==> config.mk <==
export PLATFORM = asap7
export DESIGN_NAME = pipelined_tree_multiplier
export DESIGN_NICKNAME = d
export VERILOG_FILES = /design/src/rtl/pipelined_tree_multiplier_pkg.sv /design/src/rtl/pipelined_tree_multiplier_csa_3to2.sv /design/src/rtl/pipelined_tree_multiplier.sv
export SDC_FILE = /design/constraint.sdc
export NUM_CORES = 1
export LEC_CHECK = 0
export ABC_CLOCK_PERIOD_IN_PS = 226
export BUFFER_PORTS_ARGS = -buffer_cell BUFx2_ASAP7_75t_R
export CAP_MARGIN = 20
export CORE_ASPECT_RATIO = 1.5
export CORE_MARGIN = 0.5
export CORE_UTILIZATION = 55
export CORNER = BC
export CTS_BUF_LIST = BUFx2_ASAP7_75t_R
export DETAILED_ROUTE_END_ITERATION = 16
export HOLD_SLACK_MARGIN = 6.0
export PLACE_DENSITY = 0.87
export SLEW_MARGIN = 40
export SYNTH_ARGS = -nofsm -noshare
export SYNTH_HDL_FRONTEND = slang
export SYNTH_HIERARCHICAL = 1
export SYNTH_MINIMUM_KEEP_SIZE = 0
export SYNTH_SLANG_ARGS = --single-unit
export TNS_END_PERCENT = 30
==> constraint.sdc <==
# times in ps, capacitances in fF
create_clock -name clk -period 226 [get_ports clk]
set_input_delay 11.3 -clock clk [delete_from_list [all_inputs] [get_ports clk]]
set_output_delay 11.3 -clock clk [all_outputs]
set_load 2 [all_outputs]
==> src/rtl/pipelined_tree_multiplier_pkg.sv <==
// Shared constants and elaboration-time helpers for the pipelined tree multiplier.
package mult_pkg;

  localparam int LATENCY = 3;

  typedef logic [5:0] lvl_cnt_t;

  // Rows remaining after one level of 3:2 compression.
  function automatic int rows_after(input int n);
    return (n / 3) * 2 + (n % 3);
  endfunction

  function automatic int rows_at_level(input int n, input int lvl);
    int r;
    r = n;
    for (int i = 0; i < lvl; i++) begin
      r = rows_after(r);
    end
    return r;
  endfunction

  function automatic lvl_cnt_t tree_levels(input int n);
    lvl_cnt_t cnt;
    int r;
    cnt = '0;
    r = n;
    for (int i = 0; i < 32; i++) begin
      if (r > 2) begin
        r = rows_after(r);
        cnt = cnt + lvl_cnt_t'(1);
      end
    end
    return cnt;
  endfunction

  // Baugh-Wooley constant for w-bit signed operands: 2^w + 2^(2w-1), modulo 2^(2w).
  function automatic logic [63:0] bw_correction(input int w);
    return (64'd1 << w) | (64'd1 << (2 * w - 1));
  endfunction

endpackage

==> src/rtl/pipelined_tree_multiplier_csa_3to2.sv <==
// Purpose: bit-parallel 3:2 carry-save adder; a + b + c == sum + carry (mod 2^WIDTH).
// Latency: combinational.
// Backpressure: none, pure datapath.
module csa_3to2 #(
  parameter int WIDTH = 16
) (
  input  logic [WIDTH-1:0] a,
  input  logic [WIDTH-1:0] b,
  input  logic [WIDTH-1:0] c,
  output logic [WIDTH-1:0] sum,
  output logic [WIDTH-1:0] carry
);

  logic [WIDTH-1:0] maj;

  assign sum   = a ^ b ^ c;
  assign maj   = (a & b) | (a & c) | (b & c);
  assign carry = maj << 1;

endmodule

==> src/rtl/pipelined_tree_multiplier.sv <==
// Purpose: WIDTH x WIDTH signed/unsigned Wallace tree multiplier with sideband tag.
// Latency: 3 cycles (S1 partial products, S2 carry-save tree, S3 final add).
// Backpressure: single global advance; every stage freezes while the output is stalled.
module pipelined_tree_multiplier
  import mult_pkg::*;
#(
  parameter int WIDTH = 8,
  parameter int TAG_W = 4
) (
  input  logic               clk,
  input  logic               rst,
  input  logic               in_valid,
  output logic               in_ready,
  input  logic [WIDTH-1:0]   in_a,
  input  logic [WIDTH-1:0]   in_b,
  input  logic               in_signed,
  input  logic [TAG_W-1:0]   in_tag,
  output logic               out_valid,
  input  logic               out_ready,
  output logic [2*WIDTH-1:0] out_p,
  output logic [TAG_W-1:0]   out_tag
);

  localparam int PW = 2 * WIDTH;
  localparam int NLEV = int'(tree_levels(WIDTH));
  localparam logic [63:0] BW_CORR = bw_correction(WIDTH);

  typedef struct packed {
    logic                        vld;
    logic [TAG_W-1:0]            tag;
    logic [WIDTH-1:0][WIDTH:0]   rows;
  } s1_t;

  typedef struct packed {
    logic             vld;
    logic [TAG_W-1:0] tag;
    logic [PW-1:0]    sum;
    logic [PW-1:0]    carry;
  } s2_t;

  typedef struct packed {
    logic             vld;
    logic [TAG_W-1:0] tag;
    logic [PW-1:0]    p;
  } s3_t;

  s1_t  s1_d, s1_q;
  s2_t  s2_d, s2_q;
  s3_t  s3_d, s3_q;
  logic adv;

  assign adv      = !s3_q.vld || out_ready;
  assign in_ready = adv;

  // Row j holds a & b[j]; in signed mode bits pairing exactly one sign bit are
  // inverted, and the spare top bit of rows 0 and WIDTH-1 carries the correction.
  always_comb begin
    s1_d     = '0;
    s1_d.vld = in_valid;
    s1_d.tag = in_tag;
    for (int j = 0; j < WIDTH; j++) begin
      for (int i = 0; i < WIDTH; i++) begin
        s1_d.rows[j][i] = (in_a[i] & in_b[j]) ^
                          (in_signed & ((i == WIDTH - 1) != (j == WIDTH - 1)));
      end
      s1_d.rows[j][WIDTH] = in_signed & BW_CORR[j + WIDTH];
    end
  end

  logic [PW-1:0] tree [NLEV+1][WIDTH];

  for (genvar j = 0; j < WIDTH; j++) begin : g_row
    assign tree[0][j] = {{(WIDTH-1){1'b0}}, s1_q.rows[j]} << j;
  end

  for (genvar l = 0; l < NLEV; l++) begin : g_lvl
    localparam int N  = rows_at_level(WIDTH, l);
    localparam int NG = N / 3;
    localparam int NN = rows_after(N);

    for (genvar g = 0; g < NG; g++) begin : g_csa
      csa_3to2 #(
        .WIDTH (PW)
      ) u_csa (
        .a     (tree[l][3*g]),
        .b     (tree[l][3*g+1]),
        .c     (tree[l][3*g+2]),
        .sum   (tree[l+1][2*g]),
        .carry (tree[l+1][2*g+1])
      );
    end

    for (genvar r = 0; r < N % 3; r++) begin : g_pass
      assign tree[l+1][2*NG+r] = tree[l][3*NG+r];
    end

    for (genvar r = NN; r < WIDTH; r++) begin : g_zero
      assign tree[l+1][r] = '0;
    end
  end

  always_comb begin
    s2_d       = '0;
    s2_d.vld   = s1_q.vld;
    s2_d.tag   = s1_q.tag;
    s2_d.sum   = tree[NLEV][0];
    s2_d.carry = tree[NLEV][1];
  end

  always_comb begin
    s3_d     = '0;
    s3_d.vld = s2_q.vld;
    s3_d.tag = s2_q.tag;
    s3_d.p   = s2_q.sum + s2_q.carry;
  end

  always_ff @(posedge clk) begin
    if (rst) begin
      s1_q.vld <= 1'b0;
      s2_q.vld <= 1'b0;
      s3_q     <= '0;
    end else if (adv) begin
      s1_q <= s1_d;
      s2_q <= s2_d;
      s3_q <= s3_d;
    end
  end

  assign out_valid = s3_q.vld;
  assign out_p     = s3_q.p;
  assign out_tag   = s3_q.tag;

endmodule

==> asap7_excerpts/config.mk <==
# Some lines of asap7/config.mk
# A value set with ?= is a default, which the design's own settings replace.
export DONT_USE_CELLS          = *x1p*_ASAP7* *xp*_ASAP7*
export DONT_USE_CELLS          += SDF* ICG*
export IO_PLACER_H             ?= M4
export IO_PLACER_V             ?= M5
export PLACE_DENSITY ?= 0.60
export MIN_ROUTING_LAYER       ?= M2
export MIN_CLK_ROUTING_LAYER   ?= M4
export MAX_ROUTING_LAYER       ?= M7
==> asap7_excerpts/tech.lef <==
# Some lines of asap7/lef/asap7_tech_1x_201209.lef
LAYER M1
  TYPE ROUTING ;
  DIRECTION VERTICAL ;
  PITCH 0.036 ;
  WIDTH 0.018 ;
END M1
LAYER M2
  TYPE ROUTING ;
  DIRECTION HORIZONTAL ;
  WIDTH 0.018 ;
  PITCH 0.045 0.036 ;
END M2
LAYER M3
  TYPE ROUTING ;
  DIRECTION VERTICAL ;
  PITCH 0.036 ;
  WIDTH 0.018 ;
END M3
LAYER M4
  TYPE ROUTING ;
  DIRECTION HORIZONTAL ;
  PITCH 0.048 ;
  WIDTH 0.024 ;
END M4
LAYER M5
  TYPE ROUTING ;
  DIRECTION VERTICAL ;
  PITCH 0.048 ;
  WIDTH 0.024 ;
END M5
LAYER M6
  TYPE ROUTING ;
  DIRECTION HORIZONTAL ;
  PITCH 0.064 ;
  WIDTH 0.032 ;
END M6
LAYER M7
  TYPE ROUTING ;
  DIRECTION VERTICAL ;
  PITCH 0.064 ;
  WIDTH 0.032 ;
  TYPE ROUTING ;
  DIRECTION VERTICAL ;
END M7
# Some lines of asap7/lef/asap7sc7p5t_28_R_1x_220121a.lef
SITE asap7sc7p5t
  CLASS CORE ;
  SIZE 0.054 BY 0.270 ;
END asap7sc7p5t
==> asap7_excerpts/setRC.tcl <==
# Some lines of asap7/setRC.tcl
# kohm/um and fF/um, for estimates until the routed wires are extracted.
set_layer_rc -layer M2 -resistance 4.62311E-02 -capacitance 1.84542E-01
set_layer_rc -layer M3 -resistance 3.63251E-02 -capacitance 1.53955E-01
set_layer_rc -layer M4 -resistance 2.03083E-02 -capacitance 1.89434E-01
set_layer_rc -layer M5 -resistance 1.93005E-02 -capacitance 1.71593E-01
set_layer_rc -layer M6 -resistance 1.18619E-02 -capacitance 1.76146E-01
set_layer_rc -layer M7 -resistance 1.25311E-02 -capacitance 1.47030E-01
set_wire_rc -signal -resistance 3.23151E-02 -capacitance 1.73323E-01
set_wire_rc -clock -resistance 5.13971E-02 -capacitance 1.44549E-01
==> asap7_excerpts/cells.lib <==
/* Excerpt of the cell library that the flow read, with its values unchanged. Cells: for some kinds
   of gate, the type with the most total area after synthesis of run 1. Some cells of the worst
   setup path after layout of run 1 are included. Some of that path's arcs have their delay table,
   with only the index points near the path's slews and loads. The other tables are samples, cut to
   their first index points. Units and nominal conditions, the same in each file, are given once.
   Everything else is left out. */
/* asap7/lib/NLDM/asap7sc7p5t_AO_RVT_FF_nldm_211120.lib.gz */
library (asap7sc7p5t_AO_RVT_FF_nldm_211120) {
  delay_model : table_lookup;
  capacitive_load_unit (1,ff);
  leakage_power_unit : "1pW";
  time_unit : "1ps";
  voltage_unit : "1V";
  input_threshold_pct_fall : 50;
  input_threshold_pct_rise : 50;
  nom_temperature : 0;
  nom_voltage : 0.77;
  output_threshold_pct_fall : 50;
  output_threshold_pct_rise : 50;
  slew_lower_threshold_pct_fall : 10;
  slew_lower_threshold_pct_rise : 10;
  slew_upper_threshold_pct_fall : 90;
  slew_upper_threshold_pct_rise : 90;
  operating_conditions (PVT_0P77V_0C) {
    process : 1;
    temperature : 0;
    voltage : 0.77;
  }
  lu_table_template (delay_template_7x7_x1) {
    variable_1 : input_net_transition;
    variable_2 : total_output_net_capacitance;
  }
  cell (AO21x1_ASAP7_75t_R) {
    area : 0.08748;
    leakage_power () {
      value : 82.0151;
    }
    pin (Y) {
      direction : output;
      function : "(A1 * A2) + (B)";
      timing () {
        related_pin : "A1";
        timing_sense : positive_unate;
        timing_type : combinational;
        cell_rise (delay_template_7x7_x1) {
          index_1 ("5, 10, 20");
          index_2 ("0.72, 1.44");
          values ( \
            "12.3055, 14.5756", \
            "13.1817, 15.4555", \
            "14.6324, 16.9478" \
          );
        }
      }
    }
    pin (A1) {
      direction : input;
      capacitance : 0.620008;
    }
    pin (A2) {
      direction : input;
      capacitance : 0.634173;
    }
    pin (B) {
      direction : input;
      capacitance : 0.634463;
    }
  }
}
/* asap7/lib/NLDM/asap7sc7p5t_INVBUF_RVT_FF_nldm_220122.lib.gz */
library (asap7sc7p5t_INVBUF_RVT_FF_nldm_211120) {
  lu_table_template (delay_template_7x7_x1) {
    variable_1 : input_net_transition;
    variable_2 : total_output_net_capacitance;
  }
  cell (INVx1_ASAP7_75t_R) {
    area : 0.04374;
    leakage_power () {
      value : 32.6162;
    }
    pin (Y) {
      direction : output;
      function : "!A";
      timing () {
        related_pin : "A";
        timing_sense : negative_unate;
        timing_type : combinational;
        cell_rise (delay_template_7x7_x1) {
          index_1 ("5, 10, 20, 40");
          index_2 ("0.72, 1.44, 2.88");
          values ( \
            "5.14806, 7.10554, 10.9386", \
            "6.61307, 8.77241, 12.5882", \
            "8.68634, 11.5546, 16.0743", \
            "11.5826, 15.3862, 21.4407" \
          );
        }
      }
    }
    pin (A) {
      direction : input;
      capacitance : 0.683716;
    }
  }
}
/* asap7/lib/NLDM/asap7sc7p5t_SIMPLE_RVT_FF_nldm_211120.lib.gz */
library (asap7sc7p5t_SIMPLE_RVT_FF_nldm_250407) {
  lu_table_template (delay_template_7x7) {
    variable_1 : input_net_transition;
    variable_2 : total_output_net_capacitance;
  }
  power_lut_template (power_template_7x7) {
    variable_1 : input_transition_time;
    variable_2 : total_output_net_capacitance;
  }
  cell (AND3x1_ASAP7_75t_R) {
    area : 0.08748;
    cell_leakage_power : 64.4823;
    leakage_power () {
      value : 64.4823;
    }
    pin (Y) {
      direction : output;
      function : "(A * B * C)";
    }
    pin (A) {
      direction : input;
      capacitance : 0.653322;
    }
    pin (B) {
      direction : input;
      capacitance : 0.612447;
    }
    pin (C) {
      direction : input;
      capacitance : 0.645417;
    }
  }
  cell (FAx1_ASAP7_75t_R) {
    area : 0.20412;
    cell_leakage_power : 145.43;
    leakage_power () {
      value : 145.43;
    }
    pin (CON) {
      direction : output;
      function : "(!A * !B) + (!A * !CI) + (!B * !CI)";
      internal_power () {
        related_pin : "CI";
        rise_power (power_template_7x7) {
          index_1 ("5, 10");
          index_2 ("0.72, 1.44");
          values ( \
            "0.563796, 0.567679", \
            "0.555499, 0.561588" \
          );
        }
      }
    }
    pin (SN) {
      direction : output;
      function : "(A * B * !CI) + (A * !B * CI) + (!A * B * CI) + (!A * !B * !CI)";
      timing () {
        related_pin : "A";
        timing_sense : non_unate;
        timing_type : combinational;
        cell_fall (delay_template_7x7) {
          index_1 ("5, 10, 20");
          index_2 ("0.72, 1.44, 2.88");
          values ( \
            "26.9074, 35.9573, 53.8866", \
            "28.2328, 37.3191, 55.275", \
            "30.541, 39.719, 57.7367" \
          );
        }
      }
      timing () {
        related_pin : "B";
        timing_sense : non_unate;
        timing_type : combinational;
        cell_fall (delay_template_7x7) {
          index_1 ("20, 40");
          index_2 ("0.72, 1.44");
          values ( \
            "30.2927, 39.5261", \
            "35.8554, 45.5019" \
          );
        }
      }
    }
    pin (A) {
      direction : input;
      capacitance : 2.04328;
    }
    pin (B) {
      direction : input;
      capacitance : 2.24198;
    }
    pin (CI) {
      direction : input;
      capacitance : 1.65129;
    }
  }
}
/* asap7/lib/NLDM/asap7sc7p5t_SEQ_RVT_FF_nldm_220123.lib */
library (asap7sc7p5t_SEQ_RVT_FF_nldm_220123) {
  lu_table_template (delay_template_7x7) {
    variable_1 : input_net_transition;
    variable_2 : total_output_net_capacitance;
  }
  power_lut_template (passive_power_template_7x1) {
    variable_1 : input_transition_time;
  }
  cell (DFFHQNx1_ASAP7_75t_R) {
    area : 0.2916;
    leakage_power () {
      value : 150.698;
    }
    pin (QN) {
      direction : output;
      function : "IQN";
      timing () {
        related_pin : "CLK";
        timing_sense : non_unate;
        timing_type : rising_edge;
        cell_fall (delay_template_7x7) {
          index_1 ("20, 40");
          index_2 ("1.44, 2.88");
          values ( \
            "40.0331, 45.8049", \
            "43.9543, 49.7248" \
          );
        }
      }
    }
    pin (CLK) {
      direction : input;
      capacitance : 0.52201;
      internal_power () {
        when : "(!D * !QN)";
        fall_power (passive_power_template_7x1) {
          index_1 ("5, 10, 20");
          values ( \
            "0.729938, 0.724046, 0.718802" \
          );
        }
      }
    }
    pin (D) {
      direction : input;
      capacitance : 0.62135;
    }
    ff (IQN,IQNN) {
      clocked_on : "CLK";
      next_state : "!D";
    }
  }
}
[The excerpt's cells in the synthesized netlist of run 1]
Instances and area
  DFFHQNx1: count 128, area 37.325 µm²
  FAx1: count 91, area 18.575 µm²
  INVx1: count 273, area 11.941 µm²
  AO21x1: count 97, area 8.486 µm²
  AND3x1: count 79, area 6.911 µm²
  types not in the excerpt (32): count 305, area 32.455 µm²
  all cells: count 973, area 115.692 µm²

[Cell delays on the worst setup path of the routed design of run 1]
Extracted parasitics: loads include the wires, and delays are computed at the effective capacitance, not at the whole load.
Start of the path
  path kind: register to register
  clock arrival at the launching flip-flop: 61.4 ps
Arc by arc
  DFFHQNx1: timing arc CLK->QN, transitions rise->fall, input wire delay 0.0 ps, input transition 30.3 ps, fanout 1, load capacitance 1.51 fF, cell delay 42.3 ps, output arrival 103.7 ps
  INVx2: timing arc A->Y, transitions fall->rise, input wire delay 0.1 ps, input transition 17.8 ps, fanout 2, load capacitance 2.98 fF, cell delay 10.7 ps, output arrival 114.5 ps
  FAx1: timing arc A->SN, transitions rise->fall, input wire delay 0.4 ps, input transition 13.6 ps, fanout 1, load capacitance 0.81 fF, cell delay 30.2 ps, output arrival 145.1 ps
  INVx1: timing arc A->Y, transitions fall->rise, input wire delay 0.1 ps, input transition 20.8 ps, fanout 1, load capacitance 2.10 fF, cell delay 13.8 ps, output arrival 159.0 ps
  FAx1: timing arc A->SN, transitions rise->fall, input wire delay 0.1 ps, input transition 17.8 ps, fanout 1, load capacitance 1.25 fF, cell delay 36.7 ps, output arrival 195.7 ps
  INVx1: timing arc A->Y, transitions fall->rise, input wire delay 0.2 ps, input transition 29.1 ps, fanout 1, load capacitance 2.49 fF, cell delay 17.0 ps, output arrival 212.9 ps
  FAx1: timing arc B->SN, transitions rise->fall, input wire delay 0.2 ps, input transition 22.0 ps, fanout 1, load capacitance 0.72 fF, cell delay 30.8 ps, output arrival 244.0 ps
  INVx1: timing arc A->Y, transitions fall->rise, input wire delay 0.1 ps, input transition 20.4 ps, fanout 1, load capacitance 1.74 fF, cell delay 12.6 ps, output arrival 256.6 ps
  FAx1: timing arc CI->SN, transitions rise->fall, input wire delay 0.1 ps, input transition 15.7 ps, fanout 1, load capacitance 0.73 fF, cell delay 29.3 ps, output arrival 286.0 ps
  INVx1: timing arc A->Y, transitions fall->rise, input wire delay 0.1 ps, input transition 19.6 ps, fanout 1, load capacitance 0.69 fF, cell delay 8.5 ps, output arrival 294.5 ps
  AO21x1: timing arc A1->Y, transitions rise->rise, input wire delay 0.1 ps, input transition 9.7 ps, fanout 1, load capacitance 0.71 fF, cell delay 13.1 ps, output arrival 307.6 ps
At the end point
  arrival: 307.7 ps
  required time: 279.3 ps
  path slack: -28.3 ps

==> results of run 1 <==
## power by group through the flow
stage | Combinational [mW] | Clock (mW) | Sequential [mW]
final | 2.62 | 0.554 | 1.40
after global routing | 2.75 | 0.587 | 1.42
after CTS | 2.62 | 0.559 | 1.40
after floorplan | 2.31 | 0 | 1.42
after detailed placement | 2.56 | 0 | 1.43
after global placement | 2.52 | 0 | 1.43
## what timing repair did
| item | 4_1_cts | 5_1_grt |
|---|---|---|
| gates resized for setup | 17 | 8 |
| hold buffers | 100 | 3 |
| pin swaps | 13 | 13 |
| endpoints found under the hold margin | 84 | 4 |
| cloned | 0 | 0 |
| setup buffers | 2 | 1 |
| endpoints found under the setup margin | 22 | 30 |
## cells by family after synthesis
| group | after synthesis | share of synthesized area (%) |
|---|---|---|
| other cells | 7 | 0.265 |
| flops | 128 | 32.3 |
| fa+ha+maj | 98 | 16.8 |
| simple gates | 175 | 13.4 |
| buf+inv | 331 | 14.1 |
| xor+xnor | 37 | 5.29 |
| compound gates | 197 | 17.8 |
## metrics by stage
step	util (%)	hold slack, ps	setup slack [ps]	TNS, ps
finish	66.7	9.67	-28.3	-234
global route	66.7	7.02	-44.2	-486
CTS	66.5	6.07	-28.9	-219
detailed placement	60.8	26.7	-29.2	-247
global placement	60.8	26.6	-21.3	-173
floorplan	-	14.9	-18.1	-113
## area by class of cell
cell class                      count  share of cell area [%]
Timing Repair Buffer              194                    11.3
Tie cell                           68                    2.16
Inverter                          273                    8.91
Sequential cell                   128                    27.1
Clock inverter                     15                    2.02
Tap cell                          130                    2.75
Multi-Input combinational cell    507                    44.9
Clock buffer                       17                   0.899
## worst min-delay path, delay by kind of cell
kind,cells,cell delay (ps)
AOI/OAI and AO/OA,1,8
buffers and inverters,5,64
## registers in the layout, summed over array words and instances (netlist names)
signal / cells
s2_q: 37
s1_q: 70
out_valid: 1
out_p: 16
out_tag: 4
## cells in the final DEF, fill, tap and decap left out, types with 5 or more instances in the layout
cell	instances
AND2x2	8
AND3x1	79
AO21x1	96
AOI21x1	36
BUFx2	166
BUFx3	38
BUFx6f	5
CKINVDCx5p33	5
DFFHQNx1	128
FAx1	91
INVx1	250
INVx2	24
MAJx2	7
NAND2x1	22
NOR2x1	38
OA211x2	17
OA21x2	27
OAI21x1	5
OR2x2	12
OR3x1	5
TIELOx1	68
XNOR2x1	12
XNOR2x2	11
XOR2x2	13
## final timing paths
check,from,endpoint,slack [ps]
setup / recovery,s1_q[13],s2_q[21],-28
hold / removal,rst,out_p[6],10
setup reg to reg,s1_q[13],s2_q[21],-28
hold reg to reg,s1_q[68],s1_q[68],37
## metal layers
metal / GRT usage, % / part of all wire, % / vias up
M7: 0 / 0 / -
M2: 20.8 / 31 / 4302
M4: 2.30 / 7.2 / 36
M5: 2.15 / 1.6 / 0
M6: 0 / 0 / 0
M3: 25.6 / 60 / 347
M1: - / - / 3101
==> reports/metrics.cfg, run 1 <==
[clock_network]
cts_tree=built
htreeDepth=4
cts_root_buf=BUFx2
clock_latency_ps=62
clkTransAtPathRegs_ps=31
cts-buffers-inserted=17
cts_sinks=128
clk_path_buf_depth=2

[pwr]
pwr-share-comb_pct=57.3
total_power_mw=4.58
power_density_mw_per_mm2=33200
power.switching_mw=1.87
power_frac_clock_pct=12.1
power.internal_mw=2.71
seq_power_share_pct=30.6
switching_share_pct=40.8
leakagePower_nw=83.8
ir_drop_v=0.00901

[critical_path]
crit_type=flop to flop
end_kind=flop
path_max_fanout=2
critical-path-max-stage-delay_ps=42
path_cells=INVx2, FAx1, INVx1, FAx1, INVx1, FAx1, INVx1, FAx1, INVx1, AO21x1
worstRegToRegCells=10
crit_slowest_cell=DFFHQNx1
cp-start-kind=flop
path_delay_family=adder cells
arrival_ps=308
crit_required_ps=279
critical_path_depth=10
crit_buf_inv=5

[drt]
vias=7786
wl_m2_um=600
drt_wl_total_um=1910
m4_wirelength_um=138
first_pass_iters=4
wl_m3_um=1140
initialDrtViolationCount=170
drc_errors=0
vias_per_cell=5.85
wl_per_cell_um=1.43
ant_nets=0

[placement]
place.gp.congestion=0.506
dpl_cell_area_sq_um=126
place_inst=1194
dpl.hpwl_um=1350
port_buffers=46

[synth]
synth-async-reset-ratio_pct=0
synth_area_leaders=DFFHQNx1 32%, FAx1 16%, INVx1 10%, AO21x1 7.3%, AND3x1 6.0%
yosysTopAreaCellShare_pct=32.3
ys_warn_count=38
syn_avg_cell_area_sq_um=0.119
synthDistinctLibCells=37
seq_area_frac_synth_pct=32.3
ys.flop_type=DFFHQNx1
synth_cells=973
ys_seq_elements=128
yosysMostFrequentCell=INVx1
yosysTopAreaCell=DFFHQNx1
netlist_area_sq_um=116
synth_top_cells_by_count=273 x INVx1, 128 x DFFHQNx1, 97 x AO21x1, 91 x FAx1, 79 x AND3x1

[timing]
period_share_pct=113
worst_clock_skew_ps=5.35
timing.final.ws_setup_ps=-28.3
worst_slew_pin_slew_ps=105
setup_viol=20
slew_viol_final=0
rsz0062_at_grt=yes
hold_violations=0
slew_headroom_pct=67.3
fin_crit_ps=254
fmax_ghz=3.93

[global_routing]
grt_start_max_net_pins=55
grt_pass1_vias=7692
grt_overflow=0
grt_usage_pct=10.6
grt_pass1_wl_um=3340

[final_layout]
n_antenna_cell=0
areaGrowthSynthToFinish_pct=19.1
nNetsFinal=1305
final_area_sq_um=138
fillers=904
drive_gt1_share_pct=29.5
seqCellArea_sq_um=37.3
layout.cells.non_filler=1332
multi_input_area_sq_um=61.9

[floorplan]
die_area_sq_um=241
core_sq_um=207
start_util_pct=56.0
die_x_um=12.8
ios=47
die_h_um=18.8
rows=65

[run_status]
status=finished with violations
violations=negative setup slack

[hold_path]
hold_class=primary input to flop
hold_path_depth=6

[flow_run]
maxCapViolCount=0

No activity file was read; power rests on OpenSTA's default activity.
==> run 2, diff against run 1 <==
--- a/config.mk
+++ b/config.mk
@@ -12,7 +12,7 @@
 export CORE_MARGIN = 0.5
 export CORE_UTILIZATION = 55
 export CORNER = BC
-export CTS_BUF_LIST = BUFx2_ASAP7_75t_R
+export CTS_BUF_LIST = BUFx2_ASAP7_75t_R BUFx4_ASAP7_75t_R BUFx8_ASAP7_75t_R
 export DETAILED_ROUTE_END_ITERATION = 16
 export HOLD_SLACK_MARGIN = 6.0
 export PLACE_DENSITY = 0.87
==> reports/metrics.cfg, run 2 (synthesized netlist as in run 1, its figures left out) <==
[clock_network]
cts_tree=built  ; unchanged
cts_sinks=128  ; unchanged
clk_path_buf_depth=2  ; unchanged
cts_root_buf=BUFx4  ; was BUFx2
htreeDepth=4  ; unchanged
cts-buffers-inserted=17  ; unchanged
clock_latency_ps=61  ; was 62 ps
clkTransAtPathRegs_ps=14  ; was 31 ps

[critical_path]
crit_type=flop to flop  ; unchanged
critical-path-max-stage-delay_ps=42  ; about the same
reg2reg_to=s2_q[24]  ; was s2_q[21]
end_kind=flop  ; unchanged
crit_required_ps=279  ; about the same
crit_buf_inv=5  ; unchanged
path_max_fanout=2  ; unchanged
arrival_ps=312  ; was 308 ps
path_cells=INVx2, FAx1, INVx1, FAx1, INVx1, FAx1, INVx1, FAx1, INVx1, AO21x1  ; unchanged
crit_slowest_cell=DFFHQNx1  ; unchanged
cp-start-kind=flop  ; unchanged
rrSetupSlack_ps=-33  ; was -28 ps
worstRegToRegCells=10  ; unchanged
r2r_start=s1_q[16]  ; was s1_q[13]
path_delay_family=adder cells  ; unchanged

[floorplan]
die_area_sq_um=241  ; unchanged
rows=65  ; unchanged
die_x_um=12.8  ; unchanged
ios=47  ; unchanged
start_util_pct=56.0  ; unchanged
core_sq_um=207  ; unchanged
die_h_um=18.8  ; unchanged

[global_routing]
grt_start_max_net_pins=55  ; unchanged
top_usage_layer=M3  ; unchanged
grt_overflow=0  ; unchanged
grtUsagem3_pct=26.7  ; was 25.6%
grt_usage_pct=11.4  ; was 10.6%
grt_pass1_vias=7755  ; was 7692
grtUsagem2_pct=21.6  ; was 20.8%
use_m4_pct=2.82  ; was 2.30%
grt_pass1_wl_um=3490  ; was 3340 um

[timing]
fin_crit_ps=259  ; was 254 ps
fmax_ghz=3.86  ; was 3.93 GHz
slew_viol_final=0  ; unchanged
rsz0062_at_grt=yes  ; unchanged
worst_slew_pin_slew_ps=106  ; was 105 ps
slew_headroom_pct=67.0  ; was 67.3%
worst_clock_skew_ps=4.99  ; was 5.35 ps
period_share_pct=115  ; was 113%
hold_violations=0  ; unchanged
setup_viol=19  ; was 20
timing.final.ws_setup_ps=-33.0  ; was -28.3 ps

[final_layout]
regMostFlops=s1_q  ; unchanged
seqCellArea_sq_um=37.3  ; unchanged
n_antenna_cell=0  ; unchanged
drive_gt1_share_pct=27.9  ; was 29.5%
largest_reg_flops=70  ; unchanged
multi_input_area_sq_um=61.9  ; unchanged
areaGrowthSynthToFinish_pct=19.0  ; was 19.1%
final_area_sq_um=138  ; about the same
mostFrequentLayoutCell=INVx1  ; unchanged
fillers=915  ; was 904
nNetsFinal=1280  ; was 1305
final_cell_mix=251 x INVx1, 128 x DFFHQNx1, 124 x BUFx2  ; was 250 x INVx1, 166 x BUFx2, 128 x DFFHQNx1

[hold_path]
holdPathEnd=s1_q[69]  ; was out_p[6]
hp-start=in_signed  ; was rst
hold_class=primary input to flop  ; unchanged
hold_path_depth=4  ; was 6

[placement]
dpl_cell_area_sq_um=126  ; unchanged
port_buffers=46  ; unchanged
dpl.hpwl_um=1350  ; unchanged
pre_cts_slack_ps=-29.2  ; unchanged
place.gp.congestion=0.506  ; unchanged

[drt]
ant_nets=0  ; unchanged
wl_m2_um=623  ; was 600 um
first_pass_iters=4  ; unchanged
vias=7902  ; was 7786
wl_per_cell_um=1.57  ; was 1.43 um
drt_wl_total_um=2050  ; was 1910 um
m4_wirelength_um=147  ; was 138 um
drc_errors=0  ; unchanged
wl_m3_um=1220  ; was 1140 um
vias_per_cell=6.05  ; was 5.85
initialDrtViolationCount=153  ; was 170

[pwr]
power_density_mw_per_mm2=35300  ; was 33200 mW/mm^2
ir_drop_v=0.00910  ; was 0.00901 V
leakagePower_nw=84.2  ; was 83.8 nW

[run_status]
violations=negative setup slack  ; unchanged
status=finished with violations  ; unchanged

[flow_run]
maxCapViolCount=0  ; unchanged

run 2: cell count changes in the layout (fill, tap and decap cells not counted):
| cell | change |
|---|---|
| BUFx10 | -1 |
| BUFx2 | -42 |
| BUFx4 | +1 |
| BUFx5 | +1 |
| BUFx8 | +17 |
| INVx1 | +1 |
| INVx2 | -2 |
run 2: worst register-to-register path, stage delays in order (launching register included):
cell and delay [ps]:
DFFHQNx1 42, INVx2 11, FAx1 32, INVx1 17, FAx1 38, INVx1 16, FAx1 31, INVx1 14
FAx1 30, INVx1 9, AO21x1 13
run 2: worst max path at each step:
stage | start | to | cells after the start
2_1_floorplan | s1_q[7] | s2_q[23] | 10
3_3_place_gp | s1_q[16] | s2_q[24] | 10
3_5_place_dp | s1_q[7] | s2_q[23] | 10
4_1_cts | s1_q[16] | s2_q[24] | 10
5_1_grt | s1_q[16] | s2_q[24] | 10
6_report | s1_q[16] | s2_q[24] | 10
run 2: repair_timing:
| item | CTS | global route |
|---|---|---|
| setup buffers | 3 | 0 |
| resized for setup | 14 | 8 |
| endpoints found under the hold margin | 79 | 1 |
| endpoints found under the setup margin | 21 | 28 |
| pin swaps | 19 | 13 |
| hold buffers | 77 | 1 |
run 2: final cells by class:
class / instances / area share [%]
Sequential cell: 128 / 27.1
Tap cell: 130 / 2.75
Tie cell: 68 / 2.16
Inverter: 273 / 8.91
Clock buffer: 18 / 2.23
Timing Repair Buffer: 169 / 9.91
Clock inverter: 14 / 1.98
Multi-Input combinational cell: 507 / 44.9
run 2: layer usage:
layer  part of all wire, %  vias up
M2                      30     4396
M1                       -     3051
M6                       0        0
M7                       0        -
M5                     2.8        0
M4                     7.2       56
M3                      60      399
run 2: power by group:
group          internal, mW  switching (mW)
clock network         0.402           0.412
logic                  1.34            1.30
registers              1.22           0.193
total                  2.96            1.91
run 2: per-stage QoR:
stage / hold slack [ps] / cells / TNS [ps] / total power [mW] / util [%]
4_1_cts: 6.70 / 1306 / -266 / 4.86 / 66.5
3_3_place_gp: 26.6 / 1194 / -173 / 3.95 / 60.8
6_report: 7.87 / 1307 / -237 / 4.86 / 66.6
5_1_grt: 7.71 / 1307 / -465 / 5.03 / 66.6
2_1_floorplan: 14.9 / 1034 / -113 / 3.73 / -
3_5_place_dp: 26.7 / 1194 / -247 / 3.99 / 60.8
==> run 3, diff against run 2 <==
--- a/config.mk
+++ b/config.mk
@@ -5,7 +5,7 @@
 export SDC_FILE = /design/constraint.sdc
 export NUM_CORES = 1
 export LEC_CHECK = 0
-export ABC_CLOCK_PERIOD_IN_PS = 226
+export ABC_CLOCK_PERIOD_IN_PS = 260
 export BUFFER_PORTS_ARGS = -buffer_cell BUFx2_ASAP7_75t_R
 export CAP_MARGIN = 20
 export CORE_ASPECT_RATIO = 1.5
@@ -15,7 +15,7 @@
 export CTS_BUF_LIST = BUFx2_ASAP7_75t_R BUFx4_ASAP7_75t_R BUFx8_ASAP7_75t_R
 export DETAILED_ROUTE_END_ITERATION = 16
 export HOLD_SLACK_MARGIN = 6.0
-export PLACE_DENSITY = 0.87
+export PLACE_DENSITY = 0.84
 export SLEW_MARGIN = 40
 export SYNTH_ARGS = -nofsm -noshare
 export SYNTH_HDL_FRONTEND = slang
==> constraint.sdc (replaced) <==
# times in ps, capacitances in fF
create_clock -name clk -period 260 [get_ports clk]
set_input_delay 13 -clock clk [delete_from_list [all_inputs] [get_ports clk]]
set_output_delay 13 -clock clk [all_outputs]
set_load 2 [all_outputs]
==> reports/metrics.cfg, run 3 (synthesized netlist as in run 1, its figures left out) <==
[placement]
pre_cts_slack_ps=1.04  ; was -29.2 ps
dpl.hpwl_um=1270  ; was 1350 um
dpl_cell_area_sq_um=122  ; was 126 sq um
port_buffers=46  ; unchanged
place.gp.congestion=0.505  ; was 0.506

[clock_network]
cts_sinks=128  ; unchanged
cts_root_buf=BUFx4  ; unchanged
htreeDepth=4  ; unchanged
cts_setup_buffers=0  ; was 3
clock_latency_ps=58  ; was 61 ps
cts-buffers-inserted=17  ; unchanged
clkTransAtPathRegs_ps=12  ; was 14 ps
clk_path_buf_depth=2  ; unchanged
cts_tree=built  ; unchanged

[global_routing]
grt_usage_pct=10.1  ; was 11.4%
grt_overflow=0  ; unchanged
grt_pass1_vias=7510  ; was 7755
grt_start_max_net_pins=53  ; was 55
grt_pass1_wl_um=3160  ; was 3490 um

[critical_path]
r2r_start=s1_q[16]  ; unchanged
rrSetupSlack_ps=8  ; was -33 ps
critical-path-max-stage-delay_ps=40  ; was 42 ps
crit_required_ps=308  ; was 279 ps
crit_type=flop to flop  ; unchanged
worstRegToRegCells=10  ; unchanged
arrival_ps=300  ; was 312 ps
crit_slowest_cell=DFFHQNx1  ; unchanged
end_kind=flop  ; unchanged
crit_top_cell=INVx1
path_cells=INVx1, FAx1, INVx1, FAx1, INVx1, FAx1, INVx1, FAx1, INVx1, AO21x1  ; was INVx2, FAx1, INVx1, FAx1, INVx1, FAx1, INVx1, FAx1, INVx1, AO21x1
reg2reg_to=s2_q[24]  ; unchanged
cp-start-kind=flop  ; unchanged
path_max_fanout=2  ; unchanged

[timing]
setup_viol=0  ; was 19
fmax_ghz=3.96  ; was 3.86 GHz
fin_crit_ps=252  ; was 259 ps
slew_headroom_pct=66.0  ; was 67.0%
worst_slew_pin_slew_ps=109  ; was 106 ps
timing.final.ws_setup_ps=7.64  ; was -33.0 ps
rsz0062_at_grt=yes  ; unchanged
period_share_pct=97.1  ; was 115%
hold_ws_ps=13.1  ; was 7.87 ps
slew_viol_final=0  ; unchanged
hold_violations=0  ; unchanged
worst_clock_skew_ps=4.05  ; was 4.99 ps

[pwr]
switching_share_pct=38.1  ; was 39.2%
pwr-share-comb_pct=53.8  ; was 54.3%
total_power_mw=4.05  ; was 4.86 mW
power.internal_mw=2.51  ; was 2.96 mW
leakagePower_nw=80.0  ; was 84.2 nW
power_frac_clock_pct=15.8  ; was 16.7%
power_density_mw_per_mm2=30800  ; was 35300 mW/mm^2
ir_drop_v=0.00760  ; was 0.00910 V
power.switching_mw=1.54  ; was 1.91 mW
seq_power_share_pct=30.4  ; was 29.0%

[final_layout]
final_cell_mix=273 x INVx1, 128 x DFFHQNx1, 120 x BUFx2  ; was 251 x INVx1, 128 x DFFHQNx1, 124 x BUFx2
mostFrequentLayoutCell=INVx1  ; unchanged
fillers=1029  ; was 915
largest_reg_flops=70  ; unchanged
fin_util_pct=63.8  ; was 66.6%
final_area_sq_um=132  ; was 138 sq um
nNetsFinal=1241  ; was 1280
n_antenna_cell=0  ; unchanged
multi_input_area_sq_um=61.8  ; was 61.9 sq um
areaGrowthSynthToFinish_pct=13.9  ; was 19.0%
regMostFlops=s1_q  ; unchanged
seqCellArea_sq_um=37.3  ; unchanged
drive_gt1_share_pct=23.3  ; was 27.9%

[hold_path]
hold_class=primary input to flop  ; unchanged
hp-start=in_a[7]  ; was in_signed
hold_path_depth=4  ; unchanged
holdPathEnd=s1_q[70]  ; was s1_q[69]

[floorplan]
ios=47  ; unchanged
die_h_um=18.8  ; unchanged
die_area_sq_um=241  ; unchanged
die_x_um=12.8  ; unchanged
start_util_pct=56.0  ; unchanged
rows=65  ; unchanged
core_sq_um=207  ; unchanged

[drt]
vias=7463  ; was 7902
drc_errors=0  ; unchanged
ant_nets=0  ; unchanged
vias_per_cell=5.89  ; was 6.05
wl_m2_um=604  ; was 623 um
m4_wirelength_um=129  ; was 147 um
first_pass_iters=4  ; unchanged
wl_per_cell_um=1.43  ; was 1.57 um
initialDrtViolationCount=194  ; was 153
drt_wl_total_um=1810  ; was 2050 um
wl_m3_um=1040  ; was 1220 um

[run_status]
status=completed  ; was finished with violations

[flow_run]
maxCapViolCount=0  ; unchanged

run 3: changes by cell type in the layout (fill, tap and decap cells not counted), moves of 2 or more:
| cell | delta |
|---|---|
| CKINVDCx5p33 | -5 |
| INVx6 | -3 |
| INVx3 | +2 |
| INVx4 | -2 |
| BUFx2 | -4 |
| INVx1 | +22 |
| BUFx3 | -30 |
| INVx2 | -17 |
| BUFx6f | -2 |
run 3: metrics by stage:
| stage | TNS (ps) | instances |
|---|---|---|
| floorplan | 0 | 1034 |
| global placement | 0 | 1163 |
| detailed placement | 0 | 1163 |
| CTS | 0 | 1267 |
| global route | -7.62 | 1267 |
| finish | 0 | 1267 |
run 3: how the worst max path moves through the flow:
stage	endpoint	from	slack [ps]	cells past startpoint
floorplan	s2_q[24]	s1_q[16]	15	10
global placement	s2_q[24]	s1_q[16]	9	10
detailed placement	s2_q[24]	s1_q[16]	1	10
CTS	s2_q[24]	s1_q[16]	4	10
global route	s2_q[24]	s1_q[16]	-4	10
finish	s2_q[24]	s1_q[16]	8	10
run 3: cell type report:
type	instances	share of cell area, %
clock inverter	11	0.598
clock buffer	20	2.52
sequential	128	28.3
multi-input combinational	507	46.9
inverter	273	9.06
tie	68	2.26
timing repair buffer	130	7.45
tap	130	2.88
run 3: worst max-delay path, delay by kind of cell, from the launching register on:
kind	cells	cell delay, ps
fa+ha+maj	4	124
buf+inv	5	65
flops	1	40
compound gates	1	13
run 3: power by group through the flow:
stage	clock [mW]	sequential, mW	combinational (mW)
finish	0.640	1.23	2.18
global route	0.671	1.25	2.29
CTS	0.644	1.23	2.18
global placement	0	1.25	2.12
floorplan	0	1.23	2.01
detailed placement	0	1.26	2.15
run 3: per-layer routing:
layer | vias up | GRT usage, % | share of wire, %
M7 | - | 0 | 0
M2 | 4117 | 20.1 | 33
M4 | 31 | 2.12 | 7.1
M3 | 339 | 23.7 | 58
M6 | 0 | 0 | 0
M5 | 0 | 2.62 | 1.9
M1 | 2976 | - | -
run 3: what timing repair did:
action,in CTS,in global routing
endpoints found under the setup margin,0,2
hold buffers,73,0
resized for setup,0,0
hold endpoints to repair,76,0
